This design was run with a modified .lib file in place of the original IHP SG13G2 PDK's. Gate delays, capacitances and power were changed (see the excerpt below), so these are not the results of the original IHP SG13G2. The PDK's .lef, .gds and wire RC files are unchanged.

### src/rtl/mc_ctrl_fsm.sv
// Multicycle MIPS control FSM: state sequencing, memory wait/timeout and datapath control decode.
// Optional trap on illegal opcodes is enabled by defining MC_CTRL_TRAP_EN.
module mc_ctrl_fsm #(
   parameter int unsigned OP_W    = 6,
   parameter int unsigned ALUOP_W = 3,
   parameter int unsigned TMO_W   = 4,
   parameter int unsigned MEM_TMO = 15
) (
   input  logic               clk,
   input  logic               rst_n,
   input  logic [OP_W-1:0]    op,
   input  logic               mem_ready,
   output logic               pc_write,
   output logic               pc_wr_cond,
   output logic               br_ne,
   output logic [1:0]         pc_src,
   output logic               iord,
   output logic               mem_read,
   output logic               mem_write,
   output logic               ir_write,
   output logic [1:0]         mem_to_reg,
   output logic [1:0]         reg_dst,
   output logic               reg_write,
   output logic               alu_src_a,
   output logic [1:0]         alu_src_b,
   output logic               ext_zero,
   output logic [ALUOP_W-1:0] alu_op,
   output logic               retire,
   output logic               mem_err,
   output logic [3:0]         state
);

   typedef enum logic [3:0] {
      StFetch  = 4'd0,  StDecode = 4'd1,  StMemAdr = 4'd2,  StMemRd = 4'd3,
      StMemWb  = 4'd4,  StMemWr  = 4'd5,  StRex    = 4'd6,  StRwb   = 4'd7,
      StBeq    = 4'd8,  StBne    = 4'd9,  StJump   = 4'd10, StIex   = 4'd11,
      StIwb    = 4'd12, StJal    = 4'd13, StTrap   = 4'd14
   } state_e;

   localparam logic [OP_W-1:0] OpR    = OP_W'(8'h00);
   localparam logic [OP_W-1:0] OpJ    = OP_W'(8'h02);
   localparam logic [OP_W-1:0] OpJal  = OP_W'(8'h03);
   localparam logic [OP_W-1:0] OpBeq  = OP_W'(8'h04);
   localparam logic [OP_W-1:0] OpBne  = OP_W'(8'h05);
   localparam logic [OP_W-1:0] OpAddi = OP_W'(8'h08);
   localparam logic [OP_W-1:0] OpAndi = OP_W'(8'h0C);
   localparam logic [OP_W-1:0] OpOri  = OP_W'(8'h0D);
   localparam logic [OP_W-1:0] OpLw   = OP_W'(8'h23);
   localparam logic [OP_W-1:0] OpSw   = OP_W'(8'h2B);

   localparam logic [ALUOP_W-1:0] AluAdd   = ALUOP_W'(3'b000);
   localparam logic [ALUOP_W-1:0] AluSub   = ALUOP_W'(3'b001);
   localparam logic [ALUOP_W-1:0] AluFunct = ALUOP_W'(3'b010);
   localparam logic [ALUOP_W-1:0] AluAnd   = ALUOP_W'(3'b011);
   localparam logic [ALUOP_W-1:0] AluOr    = ALUOP_W'(3'b100);

   state_e           state_q, state_d;
   logic [TMO_W-1:0] wait_q;
   logic             mem_wait, timeout, op_legal;

   assign state    = state_q;
   assign op_legal = op inside {OpR, OpJ, OpJal, OpBeq, OpBne, OpAddi, OpAndi, OpOri, OpLw, OpSw};
   assign mem_wait = (state_q inside {StFetch, StMemRd, StMemWr}) && !mem_ready;
   assign timeout  = mem_wait && (MEM_TMO != 0) && (wait_q == TMO_W'(MEM_TMO));

   always_comb begin
      state_d = state_q;
      unique case (state_q)
         StFetch:  if (mem_ready) state_d = StDecode;
         StDecode: begin
            if (op == OpLw || op == OpSw)                        state_d = StMemAdr;
            else if (op == OpR)                                  state_d = StRex;
            else if (op == OpBeq)                                state_d = StBeq;
            else if (op == OpBne)                                state_d = StBne;
            else if (op == OpJ)                                  state_d = StJump;
            else if (op == OpJal)                                state_d = StJal;
            else if (op == OpAddi || op == OpAndi || op == OpOri) state_d = StIex;
            else begin
`ifdef MC_CTRL_TRAP_EN
               state_d = StTrap;
`else
               state_d = StFetch;
`endif
            end
         end
         StMemAdr: state_d = (op == OpLw) ? StMemRd : StMemWr;
         StMemRd:  if (mem_ready) state_d = StMemWb;
         StMemWr:  if (mem_ready) state_d = StFetch;
         StRex:    state_d = StRwb;
         StIex:    state_d = StIwb;
         default:  state_d = StFetch;
      endcase
      if (timeout) state_d = StFetch;
   end

   // Wait counter restarts whenever the state changes or a timeout aborts back to FETCH.
   always_ff @(posedge clk or negedge rst_n) begin
      if (!rst_n) begin
         state_q <= StFetch;
         wait_q  <= '0;
      end else begin
         state_q <= state_d;
         if (state_d != state_q || timeout) wait_q <= '0;
         else if (mem_wait)                 wait_q <= wait_q + 1'b1;
      end
   end

   always_comb begin
      pc_write   = 1'b0;
      pc_wr_cond = 1'b0;
      br_ne      = 1'b0;
      pc_src     = 2'b00;
      iord       = 1'b0;
      mem_read   = 1'b0;
      mem_write  = 1'b0;
      ir_write   = 1'b0;
      mem_to_reg = 2'b00;
      reg_dst    = 2'b00;
      reg_write  = 1'b0;
      alu_src_a  = 1'b0;
      alu_src_b  = 2'b00;
      ext_zero   = 1'b0;
      alu_op     = AluAdd;
      retire     = 1'b0;
      unique case (state_q)
         StFetch: begin
            mem_read  = 1'b1;
            alu_src_b = 2'b01;
            ir_write  = mem_ready && rst_n;
            pc_write  = mem_ready && rst_n;
         end
         StDecode: begin
            alu_src_b = 2'b11;
`ifndef MC_CTRL_TRAP_EN
            retire    = !op_legal;
`endif
         end
         StMemAdr: begin
            alu_src_a = 1'b1;
            alu_src_b = 2'b10;
         end
         StMemRd: begin
            mem_read = 1'b1;
            iord     = 1'b1;
         end
         StMemWb: begin
            reg_write  = 1'b1;
            mem_to_reg = 2'b01;
            retire     = 1'b1;
         end
         StMemWr: begin
            iord      = 1'b1;
            mem_write = 1'b1;
            retire    = mem_ready;
         end
         StRex: begin
            alu_src_a = 1'b1;
            alu_op    = AluFunct;
         end
         StRwb: begin
            reg_write = 1'b1;
            reg_dst   = 2'b01;
            retire    = 1'b1;
         end
         StBeq, StBne: begin
            alu_src_a  = 1'b1;
            alu_op     = AluSub;
            pc_wr_cond = 1'b1;
            pc_src     = 2'b01;
            br_ne      = (state_q == StBne);
            retire     = 1'b1;
         end
         StJump: begin
            pc_write = 1'b1;
            pc_src   = 2'b10;
            retire   = 1'b1;
         end
         StJal: begin
            pc_write   = 1'b1;
            pc_src     = 2'b10;
            reg_write  = 1'b1;
            reg_dst    = 2'b10;
            mem_to_reg = 2'b10;
            retire     = 1'b1;
         end
         StIex: begin
            alu_src_a = 1'b1;
            alu_src_b = 2'b10;
            ext_zero  = (op == OpAndi) || (op == OpOri);
            alu_op    = (op == OpAndi) ? AluAnd : (op == OpOri) ? AluOr : AluAdd;
         end
         StIwb: begin
            reg_write = 1'b1;
            retire    = 1'b1;
         end
         StTrap: begin
            pc_write = 1'b1;
            pc_src   = 2'b11;
         end
         default: ;
      endcase
      // A timed-out access commits nothing; selects keep their state decode.
      if (timeout) begin
         mem_read  = 1'b0;
         mem_write = 1'b0;
         ir_write  = 1'b0;
         pc_write  = 1'b0;
         retire    = 1'b0;
      end
   end

   assign mem_err = timeout;

endmodule
### config.mk
export PLATFORM = ihp-sg13g2
export DESIGN_NAME = mc_ctrl_fsm
export DESIGN_NICKNAME = d
export VERILOG_FILES = /design/src/rtl/mc_ctrl_fsm.sv
export SDC_FILE = /design/constraint.sdc
export NUM_CORES = 1
export LEC_CHECK = 0
export ABC_AREA = 0
export BUFFER_PORTS_ARGS = -buffer_cell sg13g2_buf_4
export CAP_MARGIN = 40
export CORE_ASPECT_RATIO = 0.75
export CORE_MARGIN = 24
export CORE_UTILIZATION = 30
export CTS_CLUSTER_DIAMETER = 100
export DETAILED_ROUTE_END_ITERATION = 10
export LIB_FILES = /design/modified/sg13g2_stdcell_typ_1p20V_25C.lib
export PLACE_DENSITY_LB_ADDON = 0.3
export SLEW_MARGIN = 20
export SYNTH_ARGS = -nofsm -noshare
export SYNTH_HDL_FRONTEND = slang
export SYNTH_SLANG_ARGS = --single-unit
### constraint.sdc
create_clock -name clk -period 1 [get_ports clk]
set_input_delay 0.1 -clock clk [delete_from_list [all_inputs] [get_ports clk]]
set_output_delay 0.1 -clock clk [all_outputs]
set_load 0.02 [all_outputs]
### ihp-sg13g2_excerpts/config.mk
# Excerpt of ihp-sg13g2/config.mk
# A value set with ?= is a default, which the design's own settings replace.
export DONT_USE_CELLS += \
sg13g2_lgcp_1 \
sg13g2_sighold \
sg13g2_slgcp_1 \
sg13g2_dfrbp_2
export IO_PLACER_V ?= Metal2
export IO_PLACER_H ?= Metal3
export MIN_ROUTING_LAYER    ?= Metal2
export MAX_ROUTING_LAYER    ?= Metal5
### ihp-sg13g2_excerpts/tech.lef
# Excerpt of ihp-sg13g2/lef/sg13g2_tech.lef
LAYER Metal2
  TYPE ROUTING ;
  DIRECTION VERTICAL ;
  PITCH 0.48 ;
  WIDTH 0.20 ;
END Metal2
LAYER Metal3
  TYPE ROUTING ;
  DIRECTION HORIZONTAL ;
  PITCH 0.42 ;
  WIDTH 0.20 ;
END Metal3
LAYER Metal4
  TYPE ROUTING ;
  DIRECTION VERTICAL ;
  PITCH 0.48 ;
  WIDTH 0.20 ;
END Metal4
LAYER Metal5
  TYPE ROUTING ;
  DIRECTION HORIZONTAL ;
  PITCH 0.42 ;
  WIDTH 0.20 ;
END Metal5
# Excerpt of ihp-sg13g2/lef/sg13g2_stdcell.lef
SITE CoreSite
  CLASS CORE ;
  SIZE 0.48 BY 3.78 ;
END CoreSite
### ihp-sg13g2_excerpts/setRC.tcl
# Excerpt of ihp-sg13g2/setRC.tcl
# kohm/um and pF/um, for estimates until the routed wires are extracted.
set_layer_rc -layer Metal2 -resistance 2.53519E-03 -capacitance 1.69121E-04
set_layer_rc -layer Metal3 -resistance 1.54329E-03 -capacitance 1.82832E-04
set_layer_rc -layer Metal4 -resistance 6.31424E-04 -capacitance 1.66454E-04
set_layer_rc -layer Metal5 -resistance 6.84051E-04 -capacitance 8.57431E-05
set_wire_rc -signal -resistance 2.07259E-03 -capacitance 1.73072E-04
set_wire_rc -clock -resistance 2.48603E-03 -capacitance 1.44812E-04
### ihp-sg13g2_excerpts/modified/cells.lib
/* modified .lib (not the original values) */
/* An excerpt, not the whole library; the values are the modified ones that the flow read. Cells:
   for some kinds of gate, the type with the most total area after synthesis of the first run. Some
   cells of the worst setup path after synthesis of the first run are included. Delay tables are
   given for some arcs of that path, cut to the rows and columns near its slews and loads. The other
   tables are samples, cut to their first index points. Other cells, attributes and tables are
   omitted. */
/* /design/modified/sg13g2_stdcell_typ_1p20V_25C.lib (modified) */
library (sg13g2_stdcell_typ_1p20V_25C) {
  delay_model : table_lookup;
  capacitive_load_unit (1,pf);
  leakage_power_unit : "1pW";
  time_unit : "1ns";
  voltage_unit : "1V";
  nom_voltage : 1.2;
  power_lut_template (POWER_7x7ds1) {
    variable_1 : input_transition_time;
    variable_2 : total_output_net_capacitance;
  }
  lu_table_template (TIMING_DELAY_7x7ds1) {
    variable_1 : input_net_transition;
    variable_2 : total_output_net_capacitance;
  }
  power_lut_template (passive_POWER_7x1ds1) {
    variable_1 : input_transition_time;
  }
  cell (sg13g2_a21oi_1) {
    area : 9.072;
    cell_leakage_power : 139.662;
    pin (Y) {
      direction : "output";
      function : "!((A1*A2)+B1)";
      max_capacitance : 0.3;
      timing () {
        related_pin : "A1";
        timing_sense : negative_unate;
        timing_type : combinational;
        cell_rise (TIMING_DELAY_7x7ds1) {
          index_1 ("0.0186, 0.0966");
          index_2 ("0.001, 0.0234, 0.039");
          values ( \
            "0.027677, 0.105435, 0.158554", \
            "0.0428622, 0.124586, 0.177955" \
          );
        }
      }
      internal_power () {
        related_pin : "B1";
        rise_power (POWER_7x7ds1) {
          index_1 ("0.0186, 0.0966, 0.174");
          index_2 ("0.001, 0.0234, 0.039");
          values ( \
            "0.00224888, 0.00269757, 0.00265618", \
            "0.00218927, 0.00244801, 0.00249617", \
            "0.00234369, 0.00237125, 0.00243092" \
          );
        }
      }
    }
    pin (A1) {
      direction : "input";
      capacitance : 0.00289336;
    }
    pin (A2) {
      direction : "input";
      capacitance : 0.00292751;
    }
    pin (B1) {
      direction : "input";
      capacitance : 0.00276316;
    }
  }
  cell (sg13g2_and2_1) {
    area : 9.072;
    pin (X) {
      direction : "output";
      function : "(A*B)";
      max_capacitance : 0.3;
      timing () {
        related_pin : "B";
        timing_sense : positive_unate;
        timing_type : combinational;
        cell_rise (TIMING_DELAY_7x7ds1) {
          index_1 ("0.3294, 0.6408, 1.263");
          index_2 ("0.001, 0.0234");
          values ( \
            "0.124144, 0.183561", \
            "0.157865, 0.223549", \
            "0.202096, 0.278393" \
          );
        }
      }
    }
    pin (A) {
      direction : "input";
      capacitance : 0.00200862;
    }
    pin (B) {
      direction : "input";
      capacitance : 0.00200353;
    }
  }
  cell (sg13g2_and4_1) {
    area : 14.5152;
    cell_leakage_power : 109.374;
    pin (X) {
      direction : "output";
      function : "(A*B*C*D)";
      max_capacitance : 0.3;
    }
    pin (A) {
      direction : "input";
      capacitance : 0.00187212;
    }
    pin (B) {
      direction : "input";
      capacitance : 0.00197167;
    }
    pin (C) {
      direction : "input";
      capacitance : 0.00196804;
    }
    pin (D) {
      direction : "input";
      capacitance : 0.00197433;
    }
  }
  cell (sg13g2_buf_1) {
    area : 7.2576;
    cell_leakage_power : 140.103;
    pin (X) {
      direction : "output";
      function : "A";
      max_capacitance : 0.3;
      timing () {
        related_pin : "A";
        timing_sense : positive_unate;
        timing_type : combinational;
        cell_rise (TIMING_DELAY_7x7ds1) {
          index_1 ("0.0966, 0.174");
          index_2 ("0.0234, 0.039, 0.0648");
          values ( \
            "0.0775986, 0.100295, 0.137639", \
            "0.0888051, 0.111458, 0.148865" \
          );
        }
      }
    }
    pin (A) {
      direction : "input";
      capacitance : 0.00210495;
    }
  }
  cell (sg13g2_dfrbpq_1) {
    area : 48.9888;
    cell_leakage_power : 530.937;
    pin (Q) {
      direction : "output";
      function : "IQ";
      max_capacitance : 0.3;
      timing () {
        related_pin : "CLK";
        timing_sense : non_unate;
        timing_type : rising_edge;
        cell_rise (TIMING_DELAY_7x7ds1) {
          index_1 ("0.0186, 0.0966, 0.174");
          index_2 ("0.001, 0.0234, 0.039");
          values ( \
            "0.110982, 0.157305, 0.188059", \
            "0.137657, 0.184388, 0.215225", \
            "0.155882, 0.202527, 0.233356" \
          );
        }
      }
    }
    pin (CLK) {
      direction : "input";
      capacitance : 0.00207726;
      internal_power () {
        rise_power (passive_POWER_7x1ds1) {
          index_1 ("0.0186, 0.0966, 0.174");
          values ( \
            "0.00872697, 0.0084218, 0.00844265" \
          );
        }
      }
    }
    pin (D) {
      direction : "input";
      capacitance : 0.00106471;
    }
    pin (RESET_B) {
      direction : "input";
      capacitance : 0.00381499;
    }
    ff (IQ,IQN) {
      clear : "RESET_B'";
      clocked_on : "CLK";
      next_state : "D";
    }
  }
  cell (sg13g2_inv_1) {
    area : 5.4432;
    cell_leakage_power : 62.3732;
    pin (Y) {
      direction : "output";
      function : "!(A)";
      max_capacitance : 0.3;
      timing () {
        related_pin : "A";
        timing_sense : negative_unate;
        timing_type : combinational;
        cell_rise (TIMING_DELAY_7x7ds1) {
          index_1 ("0.0186, 0.0966");
          index_2 ("0.001, 0.0234, 0.039");
          values ( \
            "0.0102824, 0.0424484, 0.0640685", \
            "0.0199167, 0.0636895, 0.086171" \
          );
        }
      }
    }
    pin (A) {
      direction : "input";
      capacitance : 0.00212191;
    }
  }
  cell (sg13g2_nand2_1) {
    area : 7.2576;
    pin (Y) {
      direction : "output";
      function : "!(A*B)";
      max_capacitance : 0.3;
      timing () {
        related_pin : "A";
        timing_sense : negative_unate;
        timing_type : combinational;
        cell_fall (TIMING_DELAY_7x7ds1) {
          index_1 ("0.0186, 0.0966, 0.174");
          index_2 ("0.001, 0.0234, 0.039");
          values ( \
            "0.0162806, 0.0670367, 0.101457", \
            "0.0285828, 0.0894235, 0.124296", \
            "0.0355173, 0.108647, 0.145903" \
          );
        }
      }
    }
    pin (A) {
      direction : "input";
      capacitance : 0.00207787;
    }
    pin (B) {
      direction : "input";
      capacitance : 0.00214425;
    }
  }
  cell (sg13g2_nand2b_1) {
    area : 9.072;
    cell_leakage_power : 149.197;
    pin (Y) {
      direction : "output";
      function : "!(!A_N*B)";
      max_capacitance : 0.3;
    }
    pin (A_N) {
      direction : "input";
      capacitance : 0.00161437;
    }
    pin (B) {
      direction : "input";
      capacitance : 0.00217827;
    }
  }
  cell (sg13g2_nor2b_1) {
    area : 9.072;
    cell_leakage_power : 101.601;
    pin (Y) {
      direction : "output";
      function : "!(A+!B_N)";
      max_capacitance : 0.3;
      internal_power () {
        related_pin : "B_N";
        rise_power (POWER_7x7ds1) {
          index_1 ("0.0186, 0.0966");
          index_2 ("0.001, 0.0234");
          values ( \
            "0.00427852, 0.00444254", \
            "0.00418083, 0.00439076" \
          );
        }
      }
    }
    pin (A) {
      direction : "input";
      capacitance : 0.00283578;
    }
    pin (B_N) {
      direction : "input";
      capacitance : 0.00219795;
    }
  }
  cell (sg13g2_nor4_1) {
    area : 10.8864;
    pin (Y) {
      direction : "output";
      function : "!(A+B+C+D)";
      max_capacitance : 0.3;
      timing () {
        related_pin : "D";
        timing_sense : negative_unate;
        timing_type : combinational;
        cell_rise (TIMING_DELAY_7x7ds1) {
          index_1 ("0.0186, 0.0966, 0.174");
          index_2 ("0.001, 0.0234, 0.039");
          values ( \
            "0.0577387, 0.275954, 0.424515", \
            "0.0775497, 0.29659, 0.445844", \
            "0.092937, 0.318542, 0.467671" \
          );
        }
      }
    }
    pin (A) {
      direction : "input";
      capacitance : 0.00289715;
    }
    pin (B) {
      direction : "input";
      capacitance : 0.00291291;
    }
    pin (C) {
      direction : "input";
      capacitance : 0.00288316;
    }
    pin (D) {
      direction : "input";
      capacitance : 0.00274761;
    }
  }
  cell (sg13g2_o21ai_1) {
    area : 9.072;
    cell_leakage_power : 111.443;
    pin (Y) {
      direction : "output";
      function : "!((A1+A2)*B1)";
      max_capacitance : 0.3;
      timing () {
        related_pin : "A1";
        timing_sense : negative_unate;
        timing_type : combinational;
        cell_rise (TIMING_DELAY_7x7ds1) {
          index_1 ("0.0186, 0.0966, 0.174");
          index_2 ("0.001, 0.0234, 0.039");
          values ( \
            "0.0407733, 0.136412, 0.2019", \
            "0.0581625, 0.15618, 0.22184", \
            "0.0694692, 0.173097, 0.238997" \
          );
        }
      }
    }
    pin (A1) {
      direction : "input";
      capacitance : 0.00330412;
    }
    pin (A2) {
      direction : "input";
      capacitance : 0.00327379;
    }
    pin (B1) {
      direction : "input";
      capacitance : 0.00314544;
    }
  }
  cell (sg13g2_or2_1) {
    area : 9.072;
    cell_leakage_power : 78.1286;
    pin (X) {
      direction : "output";
      function : "(A+B)";
      max_capacitance : 0.3;
      timing () {
        related_pin : "A";
        timing_sense : positive_unate;
        timing_type : combinational;
        cell_rise (TIMING_DELAY_7x7ds1) {
          index_1 ("0.0186, 0.0966, 0.174");
          index_2 ("0.001, 0.0234, 0.039");
          values ( \
            "0.047348, 0.102766, 0.13925", \
            "0.0785655, 0.134424, 0.170952", \
            "0.0986975, 0.155286, 0.19178" \
          );
        }
      }
    }
    pin (A) {
      direction : "input";
      capacitance : 0.00251812;
    }
    pin (B) {
      direction : "input";
      capacitance : 0.00234306;
    }
  }
  cell (sg13g2_xnor2_1) {
    area : 14.5152;
    cell_leakage_power : 262.935;
    pin (Y) {
      direction : "output";
      function : "!(A^B)";
      max_capacitance : 0.3;
      timing () {
        related_pin : "A";
        timing_sense : non_unate;
        timing_type : combinational;
        cell_rise (TIMING_DELAY_7x7ds1) {
          index_1 ("0.0186, 0.0966");
          index_2 ("0.001, 0.0234, 0.039");
          values ( \
            "0.0516763, 0.177094, 0.26253", \
            "0.0778409, 0.207654, 0.293435" \
          );
        }
      }
    }
    pin (A) {
      direction : "input";
      capacitance : 0.00483474;
    }
    pin (B) {
      direction : "input";
      capacitance : 0.00437595;
    }
  }
}
(results with the modified .lib)
**Word level (Yosys, flattened, before mapping)**

Index checks and enable logic that the tools add are counted.

- Register bits: 8
- Bits of input ports: 9
- Logic and storage cells: 90

- Add/sub/neg operators: 1
- Equality and inequality tests: 25
- Muxes and demuxes: 38
- Reduce and logical (&&, ||, !) cells: 24

Operator list:

| cell | count |
|---|---|
| 4-bit two-way mux | 13 |
| 4-bit == test, second input constant | 8 |
| 4-bit case mux with 7 select lines | 1 |
| 6-bit by 4-bit == test with 1-bit output, second input constant | 3 |
| 4-bit by 3-bit == test with 1-bit output, second input constant | 4 |
| 1-bit two-way mux | 14 |
| 6-bit by 2-bit == test with 1-bit output, second input constant | 2 |
| 6-bit by 3-bit == test with 1-bit output, second input constant | 2 |
| 6-bit == test, second input constant | 2 |
| 2-bit case mux with 3 select lines | 2 |
| 10-bit nonzero test | 1 |
| 2-bit OR reduction | 5 |
| 3-bit two-way mux | 3 |
| 3-bit case mux with 3 select lines | 1 |
| 4-bit by 2-bit == test with 1-bit output, second input constant | 2 |
| 2-bit case mux with 2 select lines | 2 |
| 7-bit OR reduction | 1 |
| 6-bit logical NOT | 1 |
| 1-bit logical OR | 5 |
| 5-bit OR reduction | 1 |
| 4-bit by 1-bit adder with 4-bit output, second input constant | 1 |
| 4-bit by 1-bit == test with 1-bit output, second input constant | 1 |
| 4-bit logical NOT | 1 |
| 4-bit inequality test | 1 |
| 8 further kinds | 11 |

**Depth between registers and ports, before layout**

Gate-level depths: netlist of the first run.

- Word-level depth: 15
- Mapped depth: 7

**Worst setup path after synthesis of the first run**

No wires, ideal clock.

- Path type: register to output
- From: register state_q[0] (netlist: state[0])
- To: output port alu_op[2]
- Arrival: 0.828 ns
- Slack: 0.072 ns
- Stages on the path, launching flop included: 6
- Path through: dfrbpq_1 > buf_1 > nand2_1 > nand2b_1 > nor4_1 > and2_1

- Longest elaborated chain between the ends: 3
- Elaborated cells on any way between the ends: 6
- Classes of those cells: 4 x eq/ne; 1 x mux; 1 x reduce/logical

Ends and longest elaborated chain:

| item | line | text |
|---|---|---|
| start: declaration | 57 | `state_e state_q, state_d;` |
| start signal: assignment | 99 | `state_q <= StFetch;` |
| start signal: assignment | 102 | `state_q <= state_d;` |
| 4-bit == test | 125 | `unique case (state_q)` |
| 2-bit OR reduction | 125 |  |
| 3-bit case mux with 3 select lines (*) | 125 |  |
| end: declaration | 27 | `output logic [ALUOP_W-1:0] alu_op,` |

Every way passes the cells marked *; elsewhere a longest branch is shown, timed or not.

**Worst setup path in the final report of the first run**

- From: register state_q[3] (netlist: state[3])
- To: output port alu_op[2]

The elaborated chain is that of the path after synthesis.

**Use of the excerpt's cells after synthesis of the first run**

Cells by type:

| cell | count | area (µm²) |
|---|---|---|
| dfrbpq_1 | 8 | 391.9 |
| a21oi_1 | 13 | 117.9 |
| nor2b_1 | 12 | 108.9 |
| nor4_1 | 9 | 98.0 |
| nand2b_1 | 9 | 81.6 |
| nand2_1 | 9 | 65.3 |
| and4_1 | 4 | 58.1 |
| xnor2_1 | 4 | 58.1 |
| o21ai_1 | 6 | 54.4 |
| buf_1 | 7 | 50.8 |
| and2_1 | 5 | 45.4 |
| inv_1 | 7 | 38.1 |
| or2_1 | 3 | 27.2 |
| other types (13) | 42 | 433.5 |
| total | 138 | 1629.1 |

**Slew, load and delay along the worst setup path after synthesis of the first run**

No wires, ideal clock.

- Path type: register to output
- Clock arrival at the launching flip-flop: 0.0000 ns

Arc by arc:

| cell | arc | edges | input slew (ns) | output load (pF) | cell delay (ns) |
|---|---|---|---|---|---|
| dfrbpq_1 | CLK to Q | rise to rise | 0.0000 | 0.0386 | 0.1809 |
| buf_1 | A to X | rise to rise | 0.1165 | 0.0253 | 0.0832 |
| nand2_1 | A to Y | rise to fall | 0.0582 | 0.0070 | 0.0376 |
| nand2b_1 | A_N to Y | fall to fall | 0.0314 | 0.0096 | 0.0567 |
| nor4_1 | D to Y | fall to rise | 0.0391 | 0.0243 | 0.2900 |
| and2_1 | B to X | rise to rise | 0.3696 | 0.0200 | 0.1796 |

- Arrival: 0.8280 ns
- Data required time: 0.9000 ns
- Slack: 0.0720 ns

(results with the modified .lib)
==> impl_metrics.ini, run 1 <==
[global_route]
use_metal4 = 0
grt_use_metal3 = 0.0705
grt_pass1_vias = 1195
grt_first_pass_wirelength_um = 7460
antenna_found_initial = 0
use_metal2 = 0.106
grt_busiest_layer = Metal2
gr-total-overflow = 0
grt_max_degree = 9
groute.usage.overall = 0.0432

[cells_and_area]
syn_to_final_growth_pct = 34.6
drive_above_1_share = 0.212
fill_cells = 337
fin_area_um2 = 2190
nets = 190
diodes = 0

[sta]
setup_viol = 0
tns_ns = 0
finalMaxSlewViolations = 0
clock.fmax_mhz = 1130
clock_skew_ns = 0.000160
period_share = 0.882
tightest_slew_ns = 0.196
fin_crit_ns = 0.882
hold_violations = 0
rsz0062_at_grt = no
slew_headroom = 0.922
drv_fanout = 0
setup_ws_ns = 0.118

[worst_setup_path]
start_kind = flip-flop
crit_chain = nor2b_1 > nand2b_1 > nor4_1 > and2_1 > buf_4
cp_slowest_cell = nor4_1
path_max_fanout = 5
worstPathArrival_ns = 0.78
crit_path_end_kind = primary output
criticalPathCategory = reg -> out
crit_required_ns = 0.90
critPathMaxStageDelay_ns = 0.17

[floorplanning]
io_pins = 36
die_w_um = 133
die_h_um = 112
core-area_um2 = 5140
num_rows = 16
n_tap_cell = 0
start_util = 0.317
die_area_um2 = 14900

[placed_design]
dp_hpwl_um = 3770
dp_slack_ns = 0.152
gp_routability_congestion = 0.558
placed_area_um2 = 2150
port_buffers = 35

[clock_tree]
postCtsSetupRepairBufs = 0
clk_transition_reported_paths_ns = 0.02
clockBufferDepth = 2
ctsResizeCount = 0
clock-sinks = 8
cts_root_buf = buf_4
cts_tree = done
h-tree-depth = 1
cts.hold.buffers_added = 0
cts_buffers = 3
clk_latency_ns = 0.08

[logic_synthesis]
netlist_instances = 138
synth_top_area_frac = 0.241
synth.area.top_cells = dfrbpq_1, a21oi_1, nor2b_1, nor2_1, nor4_1
yosysWarnings = 1
synth.distinct_cells = 26
avgSynthCellArea_um2 = 11.8
yosysSeqAreaShare = 0.241
synth-main-ff-cell = dfrbpq_1
synth.net_count = 147
synth_top_area_cell = dfrbpq_1
ys_ff_latch = 8
syn-cell-area_um2 = 1630

[routing]
drt_iter0_drc = 128
drt.antenna.violating_nets = 0
wire_per_inst_um = 25.0
routed-via-count = 1090
wirelength_um = 4480
first_pass_iters = 4
drc_errors = 0
avgViaCountPerCell = 6.09

[power_and_ir_drop]
leakage_nw = 176
ir_worst_vdd_uv = 1770
p_per_area_nw_per_um2 = 643

[run_status]
outcome = complete, no violations

[worst_hold_path]
hp-class = in -> reg

[job]
drv_cap = 0
-- layer usage --
metal | vias up | share of wire | wire length, um
Metal2 | 512 | 0.50 | 2250
Metal5 | - | 0 | 0
Metal1 | 568 | - | -
Metal3 | 10 | 0.49 | 2180
Metal4 | 0 | 0.010 | 47
-- final timing paths --
path | start | end | slack (ns) | cells past startpoint
min in group asynchronous | rst_n | state[0] | 0.23 | 2
max in group asynchronous | rst_n | state[3] | 0.75 | 2
max | state[3] | alu_op[2] | 0.12 | 5
min | mem_ready | state[2] | 0.22 | 5
max reg2reg | state[2] | wait_q[2] | 0.14 | 6
min reg2reg | state[3] | state[1] | 0.27 | 3
-- worst max-delay path, delay by kind of cell, from the launching register on --
| family | cells | cell delay [ns] |
|---|---|---|
| flip-flops | 1 | 0.15 |
| buffers and inverters | 1 | 0.05 |
| AND/OR/NAND/NOR | 4 | 0.49 |
-- cells by family (layout without fill, tap and decap cells) --
kind of cell,count (synthesis),count (layout),synth area share
DFF,8,8,0.241
AOI/OAI and AO/OA,30,30,0.188
buffers and inverters,16,57,0.0691
xor gates and xnor gates,8,8,0.0713
and+or+nand+nor,76,76,0.431
-- final cells by class --
cell class,count,area (um^2),share of cell area
Multi-Input combinational cell,114,1120,0.513
Inverter,7,38.1,0.0174
Sequential cell,8,392,0.179
Timing Repair Buffer,47,595,0.271
Clock buffer,3,43.5,0.0199
-- report_power, final --
part           switching [W]  internal (W)
combinational       0.000428      0.000363
sequential         0.0000553      0.000420
clock              0.0000641     0.0000789
-- per-stage QoR --
stage	instances	utilization	hold WS [ns]	power, W
floorplan	138	-	0.169	0.000969
global placement	176	0.418	0.271	0.00126
detailed placement	176	0.418	0.273	0.00127
CTS	179	0.427	0.223	0.00141
global route	179	0.427	0.238	0.00153
finish	179	0.427	0.225	0.00141
-- state kept, by name (all words and copies together), names as in the netlist --
register,count
wait_q,4
state,4
-- synthesized netlist by cell type, drive strengths merged, types with 4 or more instances --
library cell / instances
nor2: 14
a21oi: 13
nor2b: 12
buf: 9
nand2: 9
nand2b: 9
nor4: 9
dfrbpq: 8
inv: 7
o21ai: 6
a22oi: 5
and2: 5
nor3: 5
a21o: 4
and4: 4
xnor2: 4
xor2: 4
-- cells in the final DEF (no fill, tap or decap), drive strengths merged --
cell    synthesis  layout
buf             9      50
nor2           14      14
a21oi          13      13
nor2b          12      12
nand2           9       9
nand2b          9       9
nor4            9       9
dfrbpq          8       8
inv             7       7
o21ai           6       6
and2            5       5
nor3            5       5
a22oi           5       5
xor2            4       4
xnor2           4       4
a21o            4       4
and4            4       4
or2             3       3
nand3           2       2
a221oi          2       2
nand3b          1       1
and3            1       1
or3             1       1
or4             1       1
(Power assumes the default switching activity.)
==> run 2: changes to the inputs <==
--- a/config.mk
+++ b/config.mk
@@ -6,15 +6,15 @@
 export NUM_CORES = 1
 export LEC_CHECK = 0
 export ABC_AREA = 0
-export BUFFER_PORTS_ARGS = -buffer_cell sg13g2_buf_4
 export CAP_MARGIN = 40
 export CORE_ASPECT_RATIO = 0.75
 export CORE_MARGIN = 24
 export CORE_UTILIZATION = 30
 export CTS_CLUSTER_DIAMETER = 100
 export DETAILED_ROUTE_END_ITERATION = 10
+export DONT_BUFFER_PORTS = 1
 export LIB_FILES = /design/modified/sg13g2_stdcell_typ_1p20V_25C.lib
-export PLACE_DENSITY_LB_ADDON = 0.3
+export PLACE_DENSITY_LB_ADDON = 0.15
 export SLEW_MARGIN = 20
 export SYNTH_ARGS = -nofsm -noshare
 export SYNTH_HDL_FRONTEND = slang
(results with the modified .lib)
==> run 2 against run 1 <==
Critical endpoint is now alu_op[1]. Clock-buffer cell count unchanged. Critical path depth increased by 2. Clock power is 4% lower. Setup slack got worse by 0.0015 ns. Sequential power grew 1%. First-iteration DRC count fell by 59%. Clock skew hardly changed.
==> impl_metrics.ini, run 2 (same netlist as run 1, synthesis figures left out) <==
[worst_setup_path]
critPathLaunch = state[0]
worstPathArrival_ns = 0.78
crit_required_ns = 0.90
criticalPathCategory = reg -> out
crit_end = alu_op[1]
start_kind = flip-flop
rrSetupSlack_ns = 0.14
crit_path_end_kind = primary output
path_max_fanout = 8
r2r-end = wait_q[2]
r2r-start = state[0]
r2r_cells = 5

[sta]
period_share = 0.883
slew_headroom = 0.929
tightest_slew_ns = 0.179
drv_fanout = 0
finalMaxSlewViolations = 0
hold_violations = 0
fin_crit_ns = 0.883
clock.fmax_mhz = 1130
setup_viol = 0
rsz0062_at_grt = no
tns_ns = 0
clock_skew_ns = 0.000564

[cells_and_area]
drive_above_1_share = 0.0455
multi_input_area_um2 = 1120
final_common_cell = buf_1
fill_cells = 364
diodes = 0
syn_to_final_growth_pct = 9.24
nets = 165
final_cell_mix = buf_1, nor2_1, a21oi_1, nor2b_1
seq_area_um2 = 392

[clock_tree]
h-tree-depth = 1
cts_root_buf = buf_4
clock-sinks = 8
cts.hold.buffers_added = 0
cts_tree = done
clk_latency_ns = 0.08
clk_transition_reported_paths_ns = 0.02
postCtsSetupRepairBufs = 0
clockBufferDepth = 2
cts_buffers = 3
ctsResizeCount = 0

[floorplanning]
num_rows = 16
n_tap_cell = 0
die_area_um2 = 14900
die_w_um = 133
io_pins = 36
start_util = 0.317
core-area_um2 = 5140
die_h_um = 112

[power_and_ir_drop]
leakage_nw = 184
ir_worst_vdd_uv = 3910
p_per_area_nw_per_um2 = 707
power.total_w = 0.00126

[run_status]
outcome = complete, no violations

[routing]
wire_per_inst_um = 28.2
drt_iter0_drc = 53
routed-via-count = 991
drt.antenna.violating_nets = 0
metal3_length_um = 2040
avgViaCountPerCell = 6.44
drc_errors = 0
wirelength_um = 4340
wl_metal4_um = 15
drt-metal2-wl_um = 2290
first_pass_iters = 4

[global_route]
grt_pass1_vias = 1044
groute.usage.overall = 0.0393
grt_first_pass_wirelength_um = 6800
grt_max_degree = 11
antenna_found_initial = 0
gr-total-overflow = 0

[placed_design]
port_buffers = 0
dp_hpwl_um = 3680
gp_routability_congestion = 0.531

[worst_hold_path]
hp-class = in -> async

[job]
drv_cap = 0
## run 2: cell count changes in the layout (fill, tap and decap cells not counted)
cell	delta
buf_4	-35
buf_1	+6
buf_2	+3
buf_8	+1
## run 2: report_power, final
| group | switching, W | internal [W] |
|---|---|---|
| Combinational | 0.000383 | 0.000257 |
| Sequential | 0.0000605 | 0.000421 |
| Clock | 0.0000580 | 0.0000788 |
## run 2: final cells by class
| class | count | area share |
|---|---|---|
| Clock buffer | 3 | 0.0245 |
| Inverter | 7 | 0.0214 |
| Multi-Input combinational cell | 114 | 0.632 |
| Sequential cell | 8 | 0.220 |
| Timing Repair Buffer | 22 | 0.102 |
## run 2: metrics by stage
stage	area, um^2	cells	utilization	hold slack (ns)	setup slack (ns)
floorplan	1630	138	-	0.169	0.0720
global placement	1740	151	0.338	0.172	0.161
detailed placement	1740	151	0.338	0.173	0.134
CTS	1780	154	0.346	0.0916	0.0984
global route	1780	154	0.346	0.0893	0.0271
finish	1780	154	0.346	0.0908	0.117
## run 2: how the worst min path moves through the flow
| stage | endpoint | slack (ns) |
|---|---|---|
| 6_report | state[3] | 0.09 |
| 2_1_floorplan | state[0] | 0.17 |
| 5_1_grt | state[1] | 0.09 |
| 3_3_place_gp | state[1] | 0.17 |
| 3_5_place_dp | state[1] | 0.17 |
| 4_1_cts | state[1] | 0.09 |
## run 2: routing by layer
layer   global-route usage  part of all wire  up-vias
Metal1                   -                 -      520
Metal4            0.000313            0.0035        0
Metal5                   0                 0        -
Metal2              0.0958              0.53      467
Metal3              0.0648              0.47        4
## run 2: worst max-delay path, cell delays in order (launching register included)
cell	delay (ns)
dfrbpq_1	0.22
buf_1	0.10
nand2_1	0.05
nand2b_1	0.06
nor4_1	0.13
nand2b_1	0.06
o21ai_1	0.04
buf_8	0.05
==> run 3: changes to the inputs <==
--- a/config.mk
+++ b/config.mk
@@ -15,6 +15,7 @@
 export DONT_BUFFER_PORTS = 1
 export LIB_FILES = /design/modified/sg13g2_stdcell_typ_1p20V_25C.lib
 export PLACE_DENSITY_LB_ADDON = 0.15
+export REMOVE_ABC_BUFFERS = 1
 export SLEW_MARGIN = 20
 export SYNTH_ARGS = -nofsm -noshare
 export SYNTH_HDL_FRONTEND = slang
(results with the modified .lib)
==> run 3 against run 2 <==
Core utilization fell by 0.46 points. Die area did not move. Hold slack barely moved. Sequential share of layout area rose by 0.30 points. Critical path depth did not move. Setup slack improved by 0.029 ns. Highest routed layer unchanged.
==> impl_metrics.ini, run 3 (same netlist as run 1, synthesis figures left out) <==
[sta]
slew_headroom = 0.925
tightest_slew_ns = 0.188
setup_viol = 0
tns_ns = 0
drv_fanout = 0
fin_crit_ns = 0.854
rsz0062_at_grt = no
clock.fmax_mhz = 1170
finalMaxSlewViolations = 0
hold_violations = 0
clock_skew_ns = 0.000480
period_share = 0.854

[floorplanning]
die_area_um2 = 14900
n_tap_cell = 0
die_h_um = 112
core-area_um2 = 5140
io_pins = 36
die_w_um = 133
num_rows = 16
start_util = 0.317

[global_route]
gr-total-overflow = 0
grt_max_degree = 11
grt_first_pass_wirelength_um = 6590
antenna_found_initial = 0
groute.usage.overall = 0.0385
grt_pass1_vias = 983

[placed_design]
gp_routability_congestion = 0.543
dp_hpwl_um = 3550
dp_cells = 148
port_buffers = 0

[worst_setup_path]
crit_required_ns = 0.90
critPathMaxStageDelay_ns = 0.18
start_kind = flip-flop
cpMostUsedCell = nand2b_1
path_max_fanout = 8
cp_slowest_cell = dfrbpq_1
worstPathArrival_ns = 0.75
crit_path_end_kind = primary output
criticalPathCategory = reg -> out
crit_chain = buf_1 > nand2_1 > nand2b_1 > nor4_1 > nand2b_1 > o21ai_1 > buf_8

[run_status]
outcome = complete, no violations

[routing]
first_pass_iters = 4
drt-metal2-wl_um = 2030
wirelength_um = 4190
wire_per_inst_um = 27.8
drt.antenna.violating_nets = 0
drc_errors = 0
avgViaCountPerCell = 6.54
drt_iter0_drc = 47
routed-via-count = 987
wl_metal4_um = 12
metal3_length_um = 2150

[job]
drv_cap = 0

[clock_tree]
clk_latency_ns = 0.08
postCtsSetupRepairBufs = 0
ctsResizeCount = 0
cts_tree = done
clock-sinks = 8
cts.hold.buffers_added = 0
cts_buffers = 3
clockBufferDepth = 2
clk_transition_reported_paths_ns = 0.02
h-tree-depth = 1
cts_root_buf = buf_4

[cells_and_area]
fin_cells = 151
syn_to_final_growth_pct = 7.80
final_cell_mix = buf_1, nor2_1, a21oi_1, nor2b_1
nets = 162
drive_above_1_share = 0.0397
final_common_cell = buf_1
diodes = 0

[power_and_ir_drop]
p_per_area_nw_per_um2 = 711
ir_worst_vdd_uv = 2300
leakage_nw = 188

[worst_hold_path]
hp-class = in -> async
==> run 3: cell types whose count changed in the layout (fill, tap and decap cells not counted) <==
cell / change
buf_2: -1
buf_1: -2
==> run 3: critical path, delay by kind of cell (launching register included) <==
kind | cells | cell delay (ns)
compound gates | 1 | 0.04
simple gates | 4 | 0.35
buf+inv | 2 | 0.13
flops | 1 | 0.18
==> run 3: final cells by class <==
cell class                      count  area [um^2]
Timing Repair Buffer               19          158
Multi-Input combinational cell    114         1120
Clock buffer                        3         43.5
Sequential cell                     8          392
Fill cell                         346         3380
Inverter                            7         38.1
==> run 3: path summary, 6_finish.rpt <==
| path | end | slack (ns) | from | cells after the start |
|---|---|---|---|---|
| worst max-delay path | alu_op[1] | 0.15 | state[0] | 7 |
| worst min-delay path | wait_q[1] | 0.09 | rst_n | 0 |
| worst max register to register | wait_q[1] | 0.18 | state[2] | 6 |
| worst min register to register | wait_q[0] | 0.28 | wait_q[0] | 2 |
| max in group asynchronous | state[1] | 0.90 | rst_n | 0 |
| min in group clk | state[2] | 0.17 | op[4] | 3 |
==> run 3: layer usage <==
layer   track usage  vias up  part of all wire
Metal2       0.0873      471              0.48
Metal3       0.0683        5              0.51
Metal1            -      511                 -
Metal4     0.000313        0            0.0029
Metal5            0        -                 0
==> run 3: power breakdown <==
part           internal (W)  switching, W
combinational      0.000256      0.000391
clock             0.0000788     0.0000589
sequential         0.000421     0.0000439
total              0.000756      0.000494
==> run 3: stage by stage <==
step / power [W] / setup WS [ns] / hold slack, ns / cell area, um^2 / util
finish: 0.00125 / 0.146 / 0.0906 / 1760 / 0.342
global route: 0.00134 / 0.0492 / 0.0910 / 1760 / 0.342
CTS: 0.00126 / 0.141 / 0.0925 / 1760 / 0.342
detailed placement: 0.00111 / 0.189 / 0.174 / 1710 / 0.333
global placement: 0.00112 / 0.191 / 0.173 / 1710 / 0.333
floorplan: 0.000944 / 0.0541 / 0.169 / 1550 / -
